===== src/rtl/matrix_preset_scanner_if.sv =====
`default_nettype none
// +--------------------------------------------------------------------------+
// | matrix_preset_scanner_if                                                 |
// | Control, pattern-write and matrix-drive signals of the preset scanner.   |
// | Revision: 1.0                                                            |
// +--------------------------------------------------------------------------+
interface matrix_preset_scanner_if #(
   parameter int COLS  = 5,
   parameter int ROWS  = 7,
   parameter int SEL_W = 2
);
   localparam int c_ROW_W = (ROWS > 1) ? $clog2(ROWS) : 1;

   logic               en;
   logic [SEL_W-1:0]   sel_in;
   logic               blink_en;
   logic               wr_en;
   logic [SEL_W-1:0]   wr_sel;
   logic [c_ROW_W-1:0] wr_row;
   logic [COLS-1:0]    wr_data;
   logic [ROWS-1:0]    row_oh;
   logic [COLS-1:0]    col_out;
   logic               frame_done;

   modport master (
      output en, sel_in, blink_en, wr_en, wr_sel, wr_row, wr_data,
      input  row_oh, col_out, frame_done
   );

   modport slave (
      input  en, sel_in, blink_en, wr_en, wr_sel, wr_row, wr_data,
      output row_oh, col_out, frame_done
   );
endinterface
`default_nettype wire


===== src/rtl/matrix_preset_scanner.sv =====
`default_nettype none
// +--------------------------------------------------------------------------+
// | matrix_preset_scanner                                                    |
// | Row scanner for NPAT writable LED-matrix presets, with blink and enable. |
// | Revision: 1.0                                                            |
// +--------------------------------------------------------------------------+
module matrix_preset_scanner #(
   parameter int COLS         = 5,
   parameter int ROWS         = 7,
   parameter int SEL_W        = 2,
   parameter int DIV          = 4,
   parameter int BLINK_FRAMES = 2
) (
   input  wire logic              clk,
   input  wire logic              rst_n,
   matrix_preset_scanner_if.slave bus
);
   localparam int c_NPAT  = 2 ** SEL_W;
   localparam int c_ROW_W = (ROWS > 1) ? $clog2(ROWS) : 1;
   localparam int c_PRE_W = (DIV > 1) ? $clog2(DIV) : 1;
   localparam int c_BLK_W = (BLINK_FRAMES > 1) ? $clog2(BLINK_FRAMES) : 1;

   logic [COLS-1:0]    r_mem [c_NPAT][ROWS];
   logic [c_PRE_W-1:0] r_presc;
   logic [c_ROW_W-1:0] r_row_idx;
   logic [SEL_W-1:0]   r_sel_active;
   logic [c_BLK_W-1:0] r_blink_cnt;
   logic               r_blank;
   logic [ROWS-1:0]    r_row_oh;
   logic [COLS-1:0]    r_col_out;
   logic               r_frame_done;

   logic w_tick;
   logic w_last_row;
   logic w_wrap;
   logic w_blink_last;
   logic w_show;
   logic w_wr_ok;

   assign w_tick       = bus.en && (r_presc == c_PRE_W'(DIV - 1));
   assign w_last_row   = (r_row_idx == c_ROW_W'(ROWS - 1));
   assign w_wrap       = w_tick && w_last_row;
   assign w_blink_last = (r_blink_cnt == c_BLK_W'(BLINK_FRAMES - 1));
   assign w_show       = bus.en && !r_blank;
   assign w_wr_ok      = (int'(bus.wr_row) < ROWS);

   // Pattern store; writes are independent of scan state and enable.
   always_ff @(posedge clk or negedge rst_n) begin
      if (!rst_n) begin
         for (int p = 0; p < c_NPAT; p++) begin
            for (int r = 0; r < ROWS; r++) begin
               r_mem[p][r] <= '0;
            end
         end
      end else if (bus.wr_en && w_wr_ok) begin
         r_mem[bus.wr_sel][bus.wr_row] <= bus.wr_data;
      end
   end

   always_ff @(posedge clk or negedge rst_n) begin
      if (!rst_n) begin
         r_presc      <= '0;
         r_row_idx    <= '0;
         r_sel_active <= '0;
         r_blink_cnt  <= '0;
         r_blank      <= 1'b0;
         r_row_oh     <= '0;
         r_col_out    <= '0;
         r_frame_done <= 1'b0;
      end else begin
         if (w_tick) begin
            r_presc   <= '0;
            r_row_idx <= w_last_row ? '0 : r_row_idx + c_ROW_W'(1);
         end else if (bus.en) begin
            r_presc <= r_presc + c_PRE_W'(1);
         end

         r_frame_done <= w_wrap;

         // Pattern switches only at the frame boundary so a frame never tears.
         if (w_wrap) begin
            r_sel_active <= bus.sel_in;
         end

         if (!bus.blink_en) begin
            r_blink_cnt <= '0;
            r_blank     <= 1'b0;
         end else if (w_wrap) begin
            if (w_blink_last) begin
               r_blink_cnt <= '0;
               r_blank     <= ~r_blank;
            end else begin
               r_blink_cnt <= r_blink_cnt + c_BLK_W'(1);
            end
         end

         r_row_oh  <= w_show ? (ROWS'(1) << r_row_idx) : '0;
         r_col_out <= w_show ? r_mem[r_sel_active][r_row_idx] : '0;
      end
   end

   assign bus.row_oh     = r_row_oh;
   assign bus.col_out    = r_col_out;
   assign bus.frame_done = r_frame_done;
endmodule
`default_nettype wire


===== src/flat_wrapper.sv =====
// flat-port wrapper written by rule: the top's interface ports become plain ports
module matrix_preset_scanner_flat 
#(
   parameter int COLS         = 5,
   parameter int ROWS         = 7,
   parameter int SEL_W        = 2,
   parameter int DIV          = 4,
   parameter int BLINK_FRAMES = 2
)
  (clk, rst_n, bus_en, bus_sel_in, bus_blink_en, bus_wr_en, bus_wr_sel, bus_wr_row, bus_wr_data, bus_row_oh, bus_col_out, bus_frame_done);
  matrix_preset_scanner_if #(.COLS(COLS), .ROWS(ROWS), .SEL_W(SEL_W)) bus_i ();
  input  wire logic clk;
  input  wire logic rst_n;
  input wire logic [$bits(bus_i.en)-1:0] bus_en;
  input wire logic [$bits(bus_i.sel_in)-1:0] bus_sel_in;
  input wire logic [$bits(bus_i.blink_en)-1:0] bus_blink_en;
  input wire logic [$bits(bus_i.wr_en)-1:0] bus_wr_en;
  input wire logic [$bits(bus_i.wr_sel)-1:0] bus_wr_sel;
  input wire logic [$bits(bus_i.wr_row)-1:0] bus_wr_row;
  input wire logic [$bits(bus_i.wr_data)-1:0] bus_wr_data;
  output wire logic [$bits(bus_i.row_oh)-1:0] bus_row_oh;
  output wire logic [$bits(bus_i.col_out)-1:0] bus_col_out;
  output wire logic [$bits(bus_i.frame_done)-1:0] bus_frame_done;
  assign bus_i.en = bus_en;
  assign bus_i.sel_in = bus_sel_in;
  assign bus_i.blink_en = bus_blink_en;
  assign bus_i.wr_en = bus_wr_en;
  assign bus_i.wr_sel = bus_wr_sel;
  assign bus_i.wr_row = bus_wr_row;
  assign bus_i.wr_data = bus_wr_data;
  assign bus_row_oh = bus_i.row_oh;
  assign bus_col_out = bus_i.col_out;
  assign bus_frame_done = bus_i.frame_done;
  matrix_preset_scanner #(.COLS(COLS), .ROWS(ROWS), .SEL_W(SEL_W), .DIV(DIV), .BLINK_FRAMES(BLINK_FRAMES)) u_core (.clk(clk), .rst_n(rst_n), .bus(bus_i));
endmodule

===== config.mk =====
export PLATFORM = ihp-sg13g2
export DESIGN_NAME = matrix_preset_scanner_flat
export DESIGN_NICKNAME = d
export VERILOG_FILES = /design/src/rtl/matrix_preset_scanner_if.sv /design/src/rtl/matrix_preset_scanner.sv /design/src/flat_wrapper.sv
export SDC_FILE = /design/constraint.sdc
export NUM_CORES = 1
export LEC_CHECK = 0
export BUFFER_PORTS_ARGS = -buffer_cell sg13g2_buf_2
export CORE_UTILIZATION = 45
export DETAILED_ROUTE_END_ITERATION = 6
export GPL_TIMING_DRIVEN = 1
export PLACE_DENSITY = 0.74
export SLEW_MARGIN = 20
export SYNTH_ARGS = -nofsm -noshare
export SYNTH_HDL_FRONTEND = slang
export SYNTH_SLANG_ARGS = --single-unit

===== constraint.sdc =====
create_clock -name clk -period 1.3 [get_ports clk]
set_input_delay 0.26 -clock clk [delete_from_list [all_inputs] [get_ports clk]]
set_output_delay 0.26 -clock clk [all_outputs]
set_load 0.01 [all_outputs]

==> summary.log, run 1 <==
INFO  global_route   gr-total-overflow=0
INFO  drt            avgRoutedWirePerCell=37.54µm
INFO  clock_network  cts_setup_buffers=0
INFO  min_path       min_delay_worst_endpoint=u_core.r_blink_cnt
INFO  floorplanning  n_tap_cell=0
INFO  floorplanning  number_of_primary_i_o_pins=30
INFO  place          placedInstanceArea=0.01443mm²
INFO  yosys          synth.mux.area_fraction=29.31%
INFO  power_and_ir_drop power.static_leakage=980.9nW
INFO  sta            setup_viol=0
INFO  finish         instances_no_fill=632
INFO  yosys          synth_sequential_area_ratio=59.21%
INFO  place          detailedPlacementHpwl=17,190µm
INFO  floorplanning  die_width=207.6µm
INFO  place          dpl.cell_count=581
INFO  finish         fill_cells=1,405
INFO  floorplanning  core.rowCount=45
INFO  run            maxCapViolCount=0
INFO  clock_network  htree_num_levels=5
INFO  global_route   grt_usage=7.480%
INFO  finish         nets=649
INFO  drt            viasPerCell=7.033
INFO  clock_network  ctsRootBufferMaster=buf_8
INFO  clock_network  clk_latency=0.37ns
INFO  outcome        status=complete, but fails checks
INFO  yosys          syn_area=0.01340mm²
INFO  min_path       min-delay-start=bus_blink_en
INFO  sta            final.setup.worst_slack=0.1252ns
INFO  floorplanning  floorplan.initialDensity=45.73%
INFO  sta            timing.max_slew.rel_slack=87.10%
INFO  clock_network  cts.path.max_buffers=3
INFO  finish         final_layout_size_suffix_gt1_share=24.05%
INFO  setup_path     critical_path.cell_chain=buf_8 -> buf_4 -> buf_1 -> mux4_1 -> nand2_1 -> nand4_1
INFO  yosys          mappedNetlistNets=507
INFO  setup_path     required_time_at_the_worst_slack_endpoint=1.52ns
INFO  yosys          synth-xor-area-share=0.4332%
INFO  finish         n_antenna_cell=0
INFO  clock_network  tritoncts_clock_tree=done
INFO  sta            final.min_clock_period=1.175ns
INFO  setup_path     regToRegStartpoint=u_core.r_sel_active[0]
INFO  sta            fin_skew=0.004709ns
INFO  drt            route.final.wire_length=23,730µm
INFO  sta            grt_setup_unrepaired=no
INFO  floorplanning  coreArea=0.02931mm²
INFO  sta            report.final.slew_viol_count=0
INFO  setup_path     critPathSlowestCell=mux4_1
INFO  global_route   grt_pass1_wl=36,480µm
INFO  setup_path     cp-end-kind=flop
INFO  clock_network  clkSlewWorstSetupHoldPaths=0.03ns
INFO  setup_path     timing.critical_path.from_type=flop
INFO  clock_network  cts.sink_count=162
INFO  floorplanning  floorplan.die.height=207.6µm
INFO  finish         area_growth=18.95%
INFO  min_path       holdCritPathClass=input pin to flop
INFO  finish         post-route-cell-area=0.01594mm²
INFO  drt            drt-pass1-iter-count=4
INFO  setup_path     crit_path_max_fanout=8
INFO  drt            drt_iter0_drc=198
INFO  setup_path     crit_cells=6
INFO  outcome        violated_checks=max-fanout violations
INFO  yosys          synth.ff_latch_count=162
INFO  sta            pins_over_their_fanout_limit=1
INFO  power_and_ir_drop maximum_resistive_drop_on_vdd=0.01993V
INFO  global_route   grt_max_degree=17
INFO  clock_network  number_of_resized_instances_in_the_post_cts_repair_step=0
INFO  finish         commonest_cells_after_routing_fill_and_taps_aside=dfrbpq_1 (161), mux2_1 (143), buf_1 (60)
INFO  yosys          largest_family_of_logic_cells_by_synthesized_area=multiplexers
INFO  setup_path     timing.reg2reg.setup_slack=0.13ns
INFO  place          placement.io_buffers=29
INFO  sta            final-hold-violation-count=0
INFO  finish         layout.cells.most_common=dfrbpq_1
INFO  clock_network  ctsHoldBuffers=0
INFO  drt            antenna_violating_nets_post_route=0
INFO  sta            maxClockFrequency=851.2MHz
INFO  yosys          synth_compound_area_share=1.485%
INFO  yosys          synthesis.area_per_instance=27.36µm²
INFO  setup_path     reg2reg_to=u_core.bus.col_out[2]
INFO  floorplanning  die_area=0.04310mm²
INFO  sta            max_slew.worst_pin.slew=0.3235ns
INFO  drt            route.detailed.drc=0
INFO  yosys          synthCells=490
INFO  setup_path     critPathArrivalTime=1.40ns
INFO  yosys          synth_cell_type_count=29
INFO  setup_path     worst-r2r-cell-count=6
INFO  yosys          yosysWarnings=1
INFO  setup_path     path_class=flop to flop
INFO  finish         area.sequential=0.007938mm²
INFO  finish         multi_input_comb_area=0.004991mm²
INFO  yosys          synth_simple_gate_area_share=6.010%
INFO  global_route   grt_pass1_vias=5,027
INFO  place          place_congestion=0.4931
INFO  place          worst_setup_slack_after_placement=-0.00009692ns
INFO  drt            detailroute.via_count=4,445
INFO  setup_path     worst_path_dominant_cell_family=buffers and inverters
INFO  setup_path     worstPathBufferInverterCount=3
INFO  clock_network  cts_made_buffers=49
INFO  min_path       holdPathStages=2
INFO  global_route   number_of_antenna_violations_at_the_first_check_in_global_routing=0
INFO  setup_path     worst_path_max_stage_delay=0.28ns
INFO  power_and_ir_drop total_power=16.79mW
INFO  sta            finalCritPeriodShare=90.37%
INFO  power_and_ir_drop cellPowerDensity=1053mW/mm²
## how the worst max path moves through the flow
stage | from | end | slack, ns
after global routing | u_core.r_row_idx[0] | u_core.bus.col_out[3] | 0.05
after CTS | u_core.r_sel_active[1] | u_core.bus.col_out[3] | 0.06
after global placement | bus_wr_row[0] | u_core.r_mem[123] | 0.03
after detailed placement | bus_wr_row[0] | u_core.r_mem[137] | -0.0001
final | u_core.r_sel_active[0] | u_core.bus.col_out[2] | 0.13
after floorplan | bus_wr_row[0] | u_core.r_mem[10] | 0.11
## cells by family (layout without fill, tap and decap cells)
kind of cell | count (synthesis) | after routing
muxes | 178 | 178
and+or+nand+nor | 74 | 74
AOI/OAI and AO/OA | 19 | 19
buffers and inverters | 53 | 195
xor gates and xnor gates | 4 | 4
DFF | 162 | 162
## registers in the layout, indices dropped and copies added (netlist names)
signal,count
u_core.r_mem,140
u_core.r_blink_cnt,1
u_core.bus.col_out,5
u_core.bus.row_oh,7
u_core.bus.frame_done,1
u_core.r_blank,1
u_core.r_row_idx,3
u_core.r_presc,2
u_core.r_sel_active,2
## where the power goes
part | total [mW] | switching, mW | internal (mW)
Clock | 5.29 | 1.64 | 3.65
Sequential | 8.49 | 0.416 | 8.07
Combinational | 3.01 | 1.11 | 1.90
Total | 16.8 | 3.17 | 13.6
## layer usage
layer | global-route usage [%] | part of all wire, % | routed length (µm)
Metal3 | 12.82 | 47 | 11140
Metal4 | 0 | 0.78 | 186
Metal5 | 0 | 0 | 0
Metal2 | 17.53 | 52 | 12400
## stage by stage
step                      utilization (%)      TNS, ns  hold slack, ns
after floorplan                         -            0          0.2603
after global placement              49.22            0          0.2722
after detailed placement            49.22  -0.00009692          0.2797
after CTS                           54.39            0         0.02427
after global routing                54.40            0         0.02167
final                               54.40            0         0.04771
## synthesized netlist by cell type, drive strengths merged
cell type	count	area share, %
and2	2	0.14
nor4	8	1.2
xnor2	2	0.22
nor2b	2	0.14
buf	46	3.3
mux4	35	9.9
nand3	6	0.41
nand4	9	0.73
a21oi	1	0.068
o21ai	3	0.20
dfrbpq	162	59
nand2	12	0.65
nor3	4	0.38
mux2	143	19
nor2	20	1.5
nand2b	6	0.41
xor2	2	0.22
or2	2	0.14
nand3b	2	0.19
inv	7	0.28
and4	1	0.11
a22oi	15	1.2
## final cells by class
type	instances	area share [%]
clock buffer	49	9.433
clock inverter	2	0.06828
inverter	7	0.2390
multi-input combinational	275	31.30
sequential	162	49.78
timing repair buffer	137	9.172
(Power assumes the default switching activity.)
==> run 2: changes to the inputs <==
- clock period: 1.3 -> 1.25 ns (I/O delays scaled with it)
==> summary.log, run 2 (synthesized netlist as in run 1, its figures left out) <==
INFO  power_and_ir_drop swShare=18.89% [+0.020 points]
INFO  finish         layout.cells.most_common=dfrbpq_1
INFO  clock_network  number_of_resized_instances_in_the_post_cts_repair_step=0 [unchanged]
INFO  place          place_congestion=0.4811 [-2.4%]
INFO  power_and_ir_drop share_seq_of_total_power=50.7% [about the same]
INFO  setup_path     cp-end-kind=flop
INFO  finish         largest_register_ffs=140 [unchanged]
INFO  sta            final.min_clock_period=1.154ns [-0.02076 ns]
INFO  floorplanning  n_tap_cell=0 [unchanged]
INFO  global_route   gr-total-overflow=0 [unchanged]
INFO  drt            drt-pass1-iter-count=4 [unchanged]
INFO  clock_network  cts_setup_buffers=0 [unchanged]
INFO  finish         nets=655 [+0.92%]
INFO  finish         area_growth=20.53%
INFO  global_route   grt_pass1_vias=5,027 [unchanged]
INFO  floorplanning  floorplan.initialDensity=45.73% [unchanged]
INFO  drt            drt_iter0_drc=220 [+11%]
INFO  power_and_ir_drop power.static_leakage=967.6nW [-1.4%]
INFO  drt            viasPerCell=7.146 [+1.6%]
INFO  clock_network  cts.path.max_buffers=3 [unchanged]
INFO  finish         n_antenna_cell=0 [unchanged]
INFO  power_and_ir_drop cellPowerDensity=1078mW/mm² [+2.4%]
INFO  drt            wl_metal3=11,270µm [+1.1%]
INFO  global_route   grt_usage=7.641% [+0.16 points]
INFO  setup_path     path_class=flop to flop
INFO  drt            route.top_layer_used=Metal4
INFO  clock_network  cts_made_buffers=49 [unchanged]
INFO  power_and_ir_drop combPwrFrac=17.8% [about the same]
INFO  drt            detailroute.via_count=4,559 [+2.6%]
INFO  drt            avgRoutedWirePerCell=38.03µm [+1.3%]
INFO  drt            metal2Wirelength=12,570µm [+1.4%]
INFO  clock_network  ctsRootBufferMaster=buf_8
INFO  floorplanning  coreArea=0.02931mm² [unchanged]
INFO  clock_network  clkSlewWorstSetupHoldPaths=0.03ns [about the same]
INFO  setup_path     critPathArrivalTime=1.38ns [-0.02 ns]
INFO  finish         commonest_cells_after_routing_fill_and_taps_aside=dfrbpq_1 (161), mux2_1 (143), buf_8 (58)
INFO  clock_network  clk_latency=0.37ns [about the same]
INFO  sta            grt_setup_unrepaired=no
INFO  place          detailedPlacementHpwl=17,860µm [+3.9%]
INFO  setup_path     crit_path_max_fanout=8 [unchanged]
INFO  sta            finalCritPeriodShare=92.33% [+2.0 points]
INFO  outcome        status=complete, but fails checks
INFO  floorplanning  floorplan.die.height=207.6µm [unchanged]
INFO  clock_network  cts.sink_count=162 [unchanged]
INFO  sta            fin_skew=0.009392ns [+0.004682 ns]
INFO  finish         final_layout_size_suffix_gt1_share=25.71% [+1.7 points]
INFO  clock_network  htree_num_levels=5 [unchanged]
INFO  finish         multi_input_comb_area=0.004991mm² [unchanged]
INFO  finish         area.sequential=0.007938mm² [unchanged]
INFO  sta            final-hold-violation-count=0 [unchanged]
INFO  global_route   grt_pass1_wl=37,180µm [+1.9%]
INFO  drt            route.final.wire_length=24,270µm [+2.3%]
INFO  floorplanning  die_width=207.6µm [unchanged]
INFO  sta            report.final.slew_viol_count=0 [unchanged]
INFO  sta            maxClockFrequency=866.5MHz [+1.8%]
INFO  finish         post-route-util=55.12% [+0.72 points]
INFO  global_route   number_of_antenna_violations_at_the_first_check_in_global_routing=0 [unchanged]
INFO  run            maxCapViolCount=0 [unchanged]
INFO  floorplanning  core.rowCount=45 [unchanged]
INFO  outcome        violated_checks=max-fanout violations
INFO  floorplanning  die_area=0.04310mm² [unchanged]
INFO  power_and_ir_drop cellInternalPower=14.13mW [+3.8%]
INFO  finish         fill_cells=1,414 [+0.64%]
INFO  finish         largest_register=u_core.r_mem
INFO  sta            setup_viol=0 [unchanged]
INFO  setup_path     required_time_at_the_worst_slack_endpoint=1.48ns [-0.04 ns]
INFO  clock_network  ctsHoldBuffers=0 [unchanged]
INFO  floorplanning  number_of_primary_i_o_pins=30 [unchanged]
INFO  drt            detailroute.wirelength.metal4=420µm [+130%]
INFO  global_route   grt_max_degree=17 [unchanged]
INFO  drt            route.detailed.drc=0 [unchanged]
INFO  drt            antenna_violating_nets_post_route=0 [unchanged]
INFO  power_and_ir_drop maximum_resistive_drop_on_vdd=0.04767V [+140%]
INFO  sta            timing.max_slew.rel_slack=86.54% [-0.56 points]
INFO  power_and_ir_drop switchingPower=3.291mW [+3.9%]
INFO  sta            max_slew.worst_pin.slew=0.3375ns [+0.01402 ns]
INFO  place          placement.io_buffers=29 [unchanged]
INFO  setup_path     timing.critical_path.from_type=flop
INFO  power_and_ir_drop total_power=17.42mW [+3.8%]
INFO  clock_network  tritoncts_clock_tree=done
INFO  power_and_ir_drop clock_power_share=31.5% [about the same]
INFO  min_path       holdCritPathClass=input pin to flop
INFO  sta            pins_over_their_fanout_limit=1 [unchanged]
run 2: cell types whose count changed in the layout (fill, tap and decap cells not counted), sizes merged:
cell / before / now
buf: 186 / 192
run 2: area by class of cell:
type / count / area share (%)
inverters: 7 / 0.2358
multi-input cells: 275 / 30.89
clock inverters: 2 / 0.06738
repair buffers: 143 / 10.36
flip-flops and latches: 162 / 49.13
clock buffers: 49 / 9.309
run 2: stage by stage:
step           instance area [µm²]  hold WS (ns)    TNS, ns  instances  setup slack [ns]
5_1_grt                      16160       0.02028          0        638         0.0005593
4_1_cts                      16160       0.03016          0        638           0.03731
6_report                     16160       0.04644          0        638           0.09592
2_1_floorplan                13400        0.2603          0        490           0.06808
3_3_place_gp                 14640        0.2717  -0.003120        587         -0.001098
3_5_place_dp                 14640        0.2850    -0.1724        587          -0.01464
run 2: routing by layer:
metal | GRT usage [%] | up-vias
Metal5 | 0 | -
Metal4 | 0 | 0
Metal3 | 12.99 | 66
Metal2 | 18.05 | 2210
Metal1 | - | 2283
run 2: power groups by stage:
stage,Combinational [mW],Sequential (mW),Clock (mW)
5_1_grt,3.28,8.90,5.74
4_1_cts,3.12,8.82,5.52
2_1_floorplan,2.26,8.67,0
3_3_place_gp,3.05,8.82,0
3_5_place_dp,3.10,8.87,0
6_report,3.11,8.83,5.49
run 2: critical path: stages (launching register included):
cell and delay [ns]:
dfrbpq_1 0.19, buf_8 0.10, buf_2 0.17, mux4_1 0.27
a22oi_1 0.13, nand4_1 0.14
run 2: final timing paths:
check,to,depth (start not counted),start,slack (ns)
max,u_core.bus.col_out[3],5,u_core.r_sel_active[0],0.1
min,u_core.r_blink_cnt,2,bus_blink_en,0.05
max reg2reg,u_core.bus.col_out[3],5,u_core.r_sel_active[0],0.1
min reg2reg,u_core.r_presc[0],1,u_core.r_presc[0],0.30
max in group asynchronous,u_core.r_mem[61],3,rst_n,0.63
min in group asynchronous,u_core.bus.row_oh[2],1,rst_n,0.13
==> run 3: changes to the inputs <==
- CELL_PAD_IN_SITES_DETAIL_PLACEMENT: default -> 1
- CELL_PAD_IN_SITES_GLOBAL_PLACEMENT: default -> 2
- PLACE_DENSITY: 0.74 -> 0.89
==> summary.log, run 3 (synthesized netlist as in run 1, its figures left out) <==
INFO  outcome        status=complete, but fails checks
INFO  outcome        violated_checks=max-fanout violations
INFO  finish         nets=656 [+0.15%]
INFO  global_route   gr-total-overflow=0 [unchanged]
INFO  min_path       min-delay-start=bus_blink_en
INFO  drt            detailroute.wirelength.metal4=218µm [-48%]
INFO  global_route   grt_usage=8.271% [+0.63 points]
INFO  finish         largest_register_ffs=140 [unchanged]
INFO  finish         largest_register=u_core.r_mem
INFO  finish         commonest_cells_after_routing_fill_and_taps_aside=dfrbpq_1 (162), mux2_1 (143), buf_8 (57), buf_1 (57), buf_2 (50)
INFO  power_and_ir_drop cellPowerDensity=1094mW/mm² [+1.4%]
INFO  clock_network  tritoncts_clock_tree=done
INFO  floorplanning  n_tap_cell=0 [unchanged]
INFO  drt            avgRoutedWirePerCell=40.85µm [+7.4%]
INFO  min_path       holdCritPathClass=input pin to flop
INFO  setup_path     worst_path_max_stage_delay=0.24ns [-0.03 ns]
INFO  power_and_ir_drop power.static_leakage=907.2nW [-6.2%]
INFO  sta            tns=0ns [unchanged]
INFO  setup_path     required_time_at_the_worst_slack_endpoint=1.47ns [about the same]
INFO  setup_path     reg2reg_to=u_core.bus.col_out[2]
INFO  clock_network  cts_made_buffers=49 [unchanged]
INFO  drt            drt_iter0_drc=206 [-6.4%]
INFO  setup_path     timing.reg2reg.setup_slack=0.06ns [-0.03 ns]
INFO  global_route   grt_pass1_vias=5,076 [+0.97%]
INFO  drt            drt-pass1-iter-count=4 [unchanged]
INFO  floorplanning  core.rowCount=45 [unchanged]
INFO  setup_path     cp-end-kind=flop
INFO  drt            metal2Wirelength=15,070µm [+20%]
INFO  finish         post-route-util=54.94% [-0.19 points]
INFO  sta            fin_skew=0.008822ns [-0.0005692 ns]
INFO  place          dpl.cell_count=587 [unchanged]
INFO  sta            final.min_clock_period=1.186ns [+0.03179 ns]
INFO  floorplanning  number_of_primary_i_o_pins=30 [unchanged]
INFO  finish         layout.cells.most_common=dfrbpq_1
INFO  min_path       min_delay_worst_endpoint=u_core.r_blank
INFO  setup_path     worstSetupStartpoint=u_core.r_sel_active[0]
INFO  clock_network  number_of_resized_instances_in_the_post_cts_repair_step=0 [unchanged]
INFO  drt            wl_metal3=10,810µm [-4.1%]
INFO  setup_path     crit_path_frequent_cell=buf_8
INFO  finish         n_antenna_cell=0 [unchanged]
INFO  floorplanning  die_width=207.6µm [unchanged]
INFO  clock_network  clk_latency=0.37ns [about the same]
INFO  place          placement.io_buffers=29 [unchanged]
INFO  global_route   grt_max_degree=17 [unchanged]
INFO  sta            final-hold-violation-count=0 [unchanged]
INFO  sta            maxClockFrequency=843.3MHz [-2.7%]
INFO  setup_path     critPathSlowestCell=mux4_1
INFO  floorplanning  floorplan.die.height=207.6µm [unchanged]
INFO  clock_network  cts.sink_count=162 [unchanged]
INFO  clock_network  ctsRootBufferMaster=buf_8
INFO  sta            timing.max_slew.rel_slack=88.03% [+1.5 points]
INFO  power_and_ir_drop maximum_resistive_drop_on_vdd=0.01555V [-67%]
INFO  clock_network  clkSlewWorstSetupHoldPaths=0.02ns [about the same]
INFO  setup_path     regToRegStartpoint=u_core.r_sel_active[0]
INFO  finish         instances_no_fill=639 [+0.16%]
INFO  global_route   grt_pass1_wl=39,600µm [+6.5%]
INFO  sta            fin_worst_hold_slack=0.04075ns [-0.005691 ns]
INFO  drt            route.final.wire_length=26,100µm [+7.6%]
INFO  floorplanning  die_area=0.04310mm² [unchanged]
INFO  clock_network  htree_num_levels=5 [unchanged]
INFO  place          worst_setup_slack_after_placement=-0.07994ns [-0.06530 ns]
INFO  drt            antenna_violating_nets_post_route=0 [unchanged]
INFO  setup_path     path_class=flop to flop
INFO  min_path       holdPathStages=2 [unchanged]
INFO  floorplanning  floorplan.initialDensity=45.73% [unchanged]
INFO  global_route   number_of_antenna_violations_at_the_first_check_in_global_routing=0 [unchanged]
INFO  finish         post-route-cell-area=0.01610mm² [-0.34%]
INFO  finish         final_layout_size_suffix_gt1_share=25.20% [-0.51 points]
INFO  sta            max_slew.worst_pin.slew=0.3002ns [-0.03733 ns]
INFO  place          placedInstanceArea=0.01456mm² [-0.52%]
INFO  finish         fill_cells=1,614 [+14%]
INFO  clock_network  cts.path.max_buffers=3 [unchanged]
INFO  setup_path     critical_path.cell_chain=buf_8 -> buf_8 -> mux4_1 -> a22oi_1 -> buf_2 -> nand4_1
INFO  sta            finalCritPeriodShare=94.87% [+2.5 points]
INFO  sta            final.setup.worst_slack=0.06413ns [-0.03179 ns]
INFO  sta            report.final.slew_viol_count=0 [unchanged]
INFO  run            maxCapViolCount=0 [unchanged]
INFO  floorplanning  coreArea=0.02931mm² [unchanged]
INFO  setup_path     timing.critical_path.from_type=flop
INFO  sta            grt_setup_unrepaired=no
INFO  setup_path     critPathArrivalTime=1.40ns [+0.02 ns]
INFO  drt            viasPerCell=7.207 [+0.85%]
INFO  clock_network  ctsHoldBuffers=0 [unchanged]
INFO  place          detailedPlacementHpwl=18,670µm [+4.5%]
INFO  place          place_congestion=0.4654 [-3.3%]
INFO  power_and_ir_drop total_power=17.62mW [+1.1%]
INFO  setup_path     crit_path_max_fanout=7 [-1]
INFO  finish         area_growth=20.13%
INFO  drt            detailroute.via_count=4,605 [+1.0%]
INFO  sta            setup_viol=0 [unchanged]
INFO  clock_network  cts_setup_buffers=0 [unchanged]
INFO  setup_path     worst-r2r-cell-count=6 [+1]
INFO  drt            route.detailed.drc=0 [unchanged]
INFO  sta            pins_over_their_fanout_limit=1 [unchanged]
run 3: report_power, final:
| part | switching, mW | internal (mW) |
|---|---|---|
| registers | 0.416 | 8.39 |
| logic | 1.23 | 2.04 |
| clock network | 1.73 | 3.80 |
run 3: final cells by class:
type | count | area [µm²] | area share (%)
Timing Repair Buffer | 144 | 1622 | 10.07
Multi-Input combinational cell | 275 | 4991 | 31.00
Sequential cell | 162 | 7936 | 49.28
Clock inverter | 2 | 10.89 | 0.06761
Clock buffer | 49 | 1504 | 9.341
Inverter | 7 | 38.10 | 0.2366
run 3: layer usage:
| layer | up-vias | track usage, % | part of all wire [%] |
|---|---|---|---|
| Metal1 | 2282 | - | - |
| Metal2 | 2282 | 21.84 | 58 |
| Metal3 | 41 | 12.24 | 41 |
| Metal4 | 0 | 0 | 0.84 |
| Metal5 | - | 0 | 0 |
run 3: critical path, delay by kind of cell, from the launching register on:
| family | cells | cell delay [ns] |
|---|---|---|
| buffers and inverters | 3 | 0.34 |
| muxes | 1 | 0.24 |
| DFF | 1 | 0.19 |
| AOI/OAI and AO/OA | 1 | 0.14 |
| and+or+nand+nor | 1 | 0.13 |
run 3: worst max-delay path by stage:
stage / endpoint / slack, ns
after global routing: u_core.bus.col_out[4] / 0.00003
after detailed placement: u_core.r_mem[126] / -0.08
after floorplan: u_core.r_mem[10] / 0.07
after global placement: u_core.r_mem[59] / -0.01
final: u_core.bus.col_out[2] / 0.06
after CTS: u_core.bus.col_out[0] / 0.04
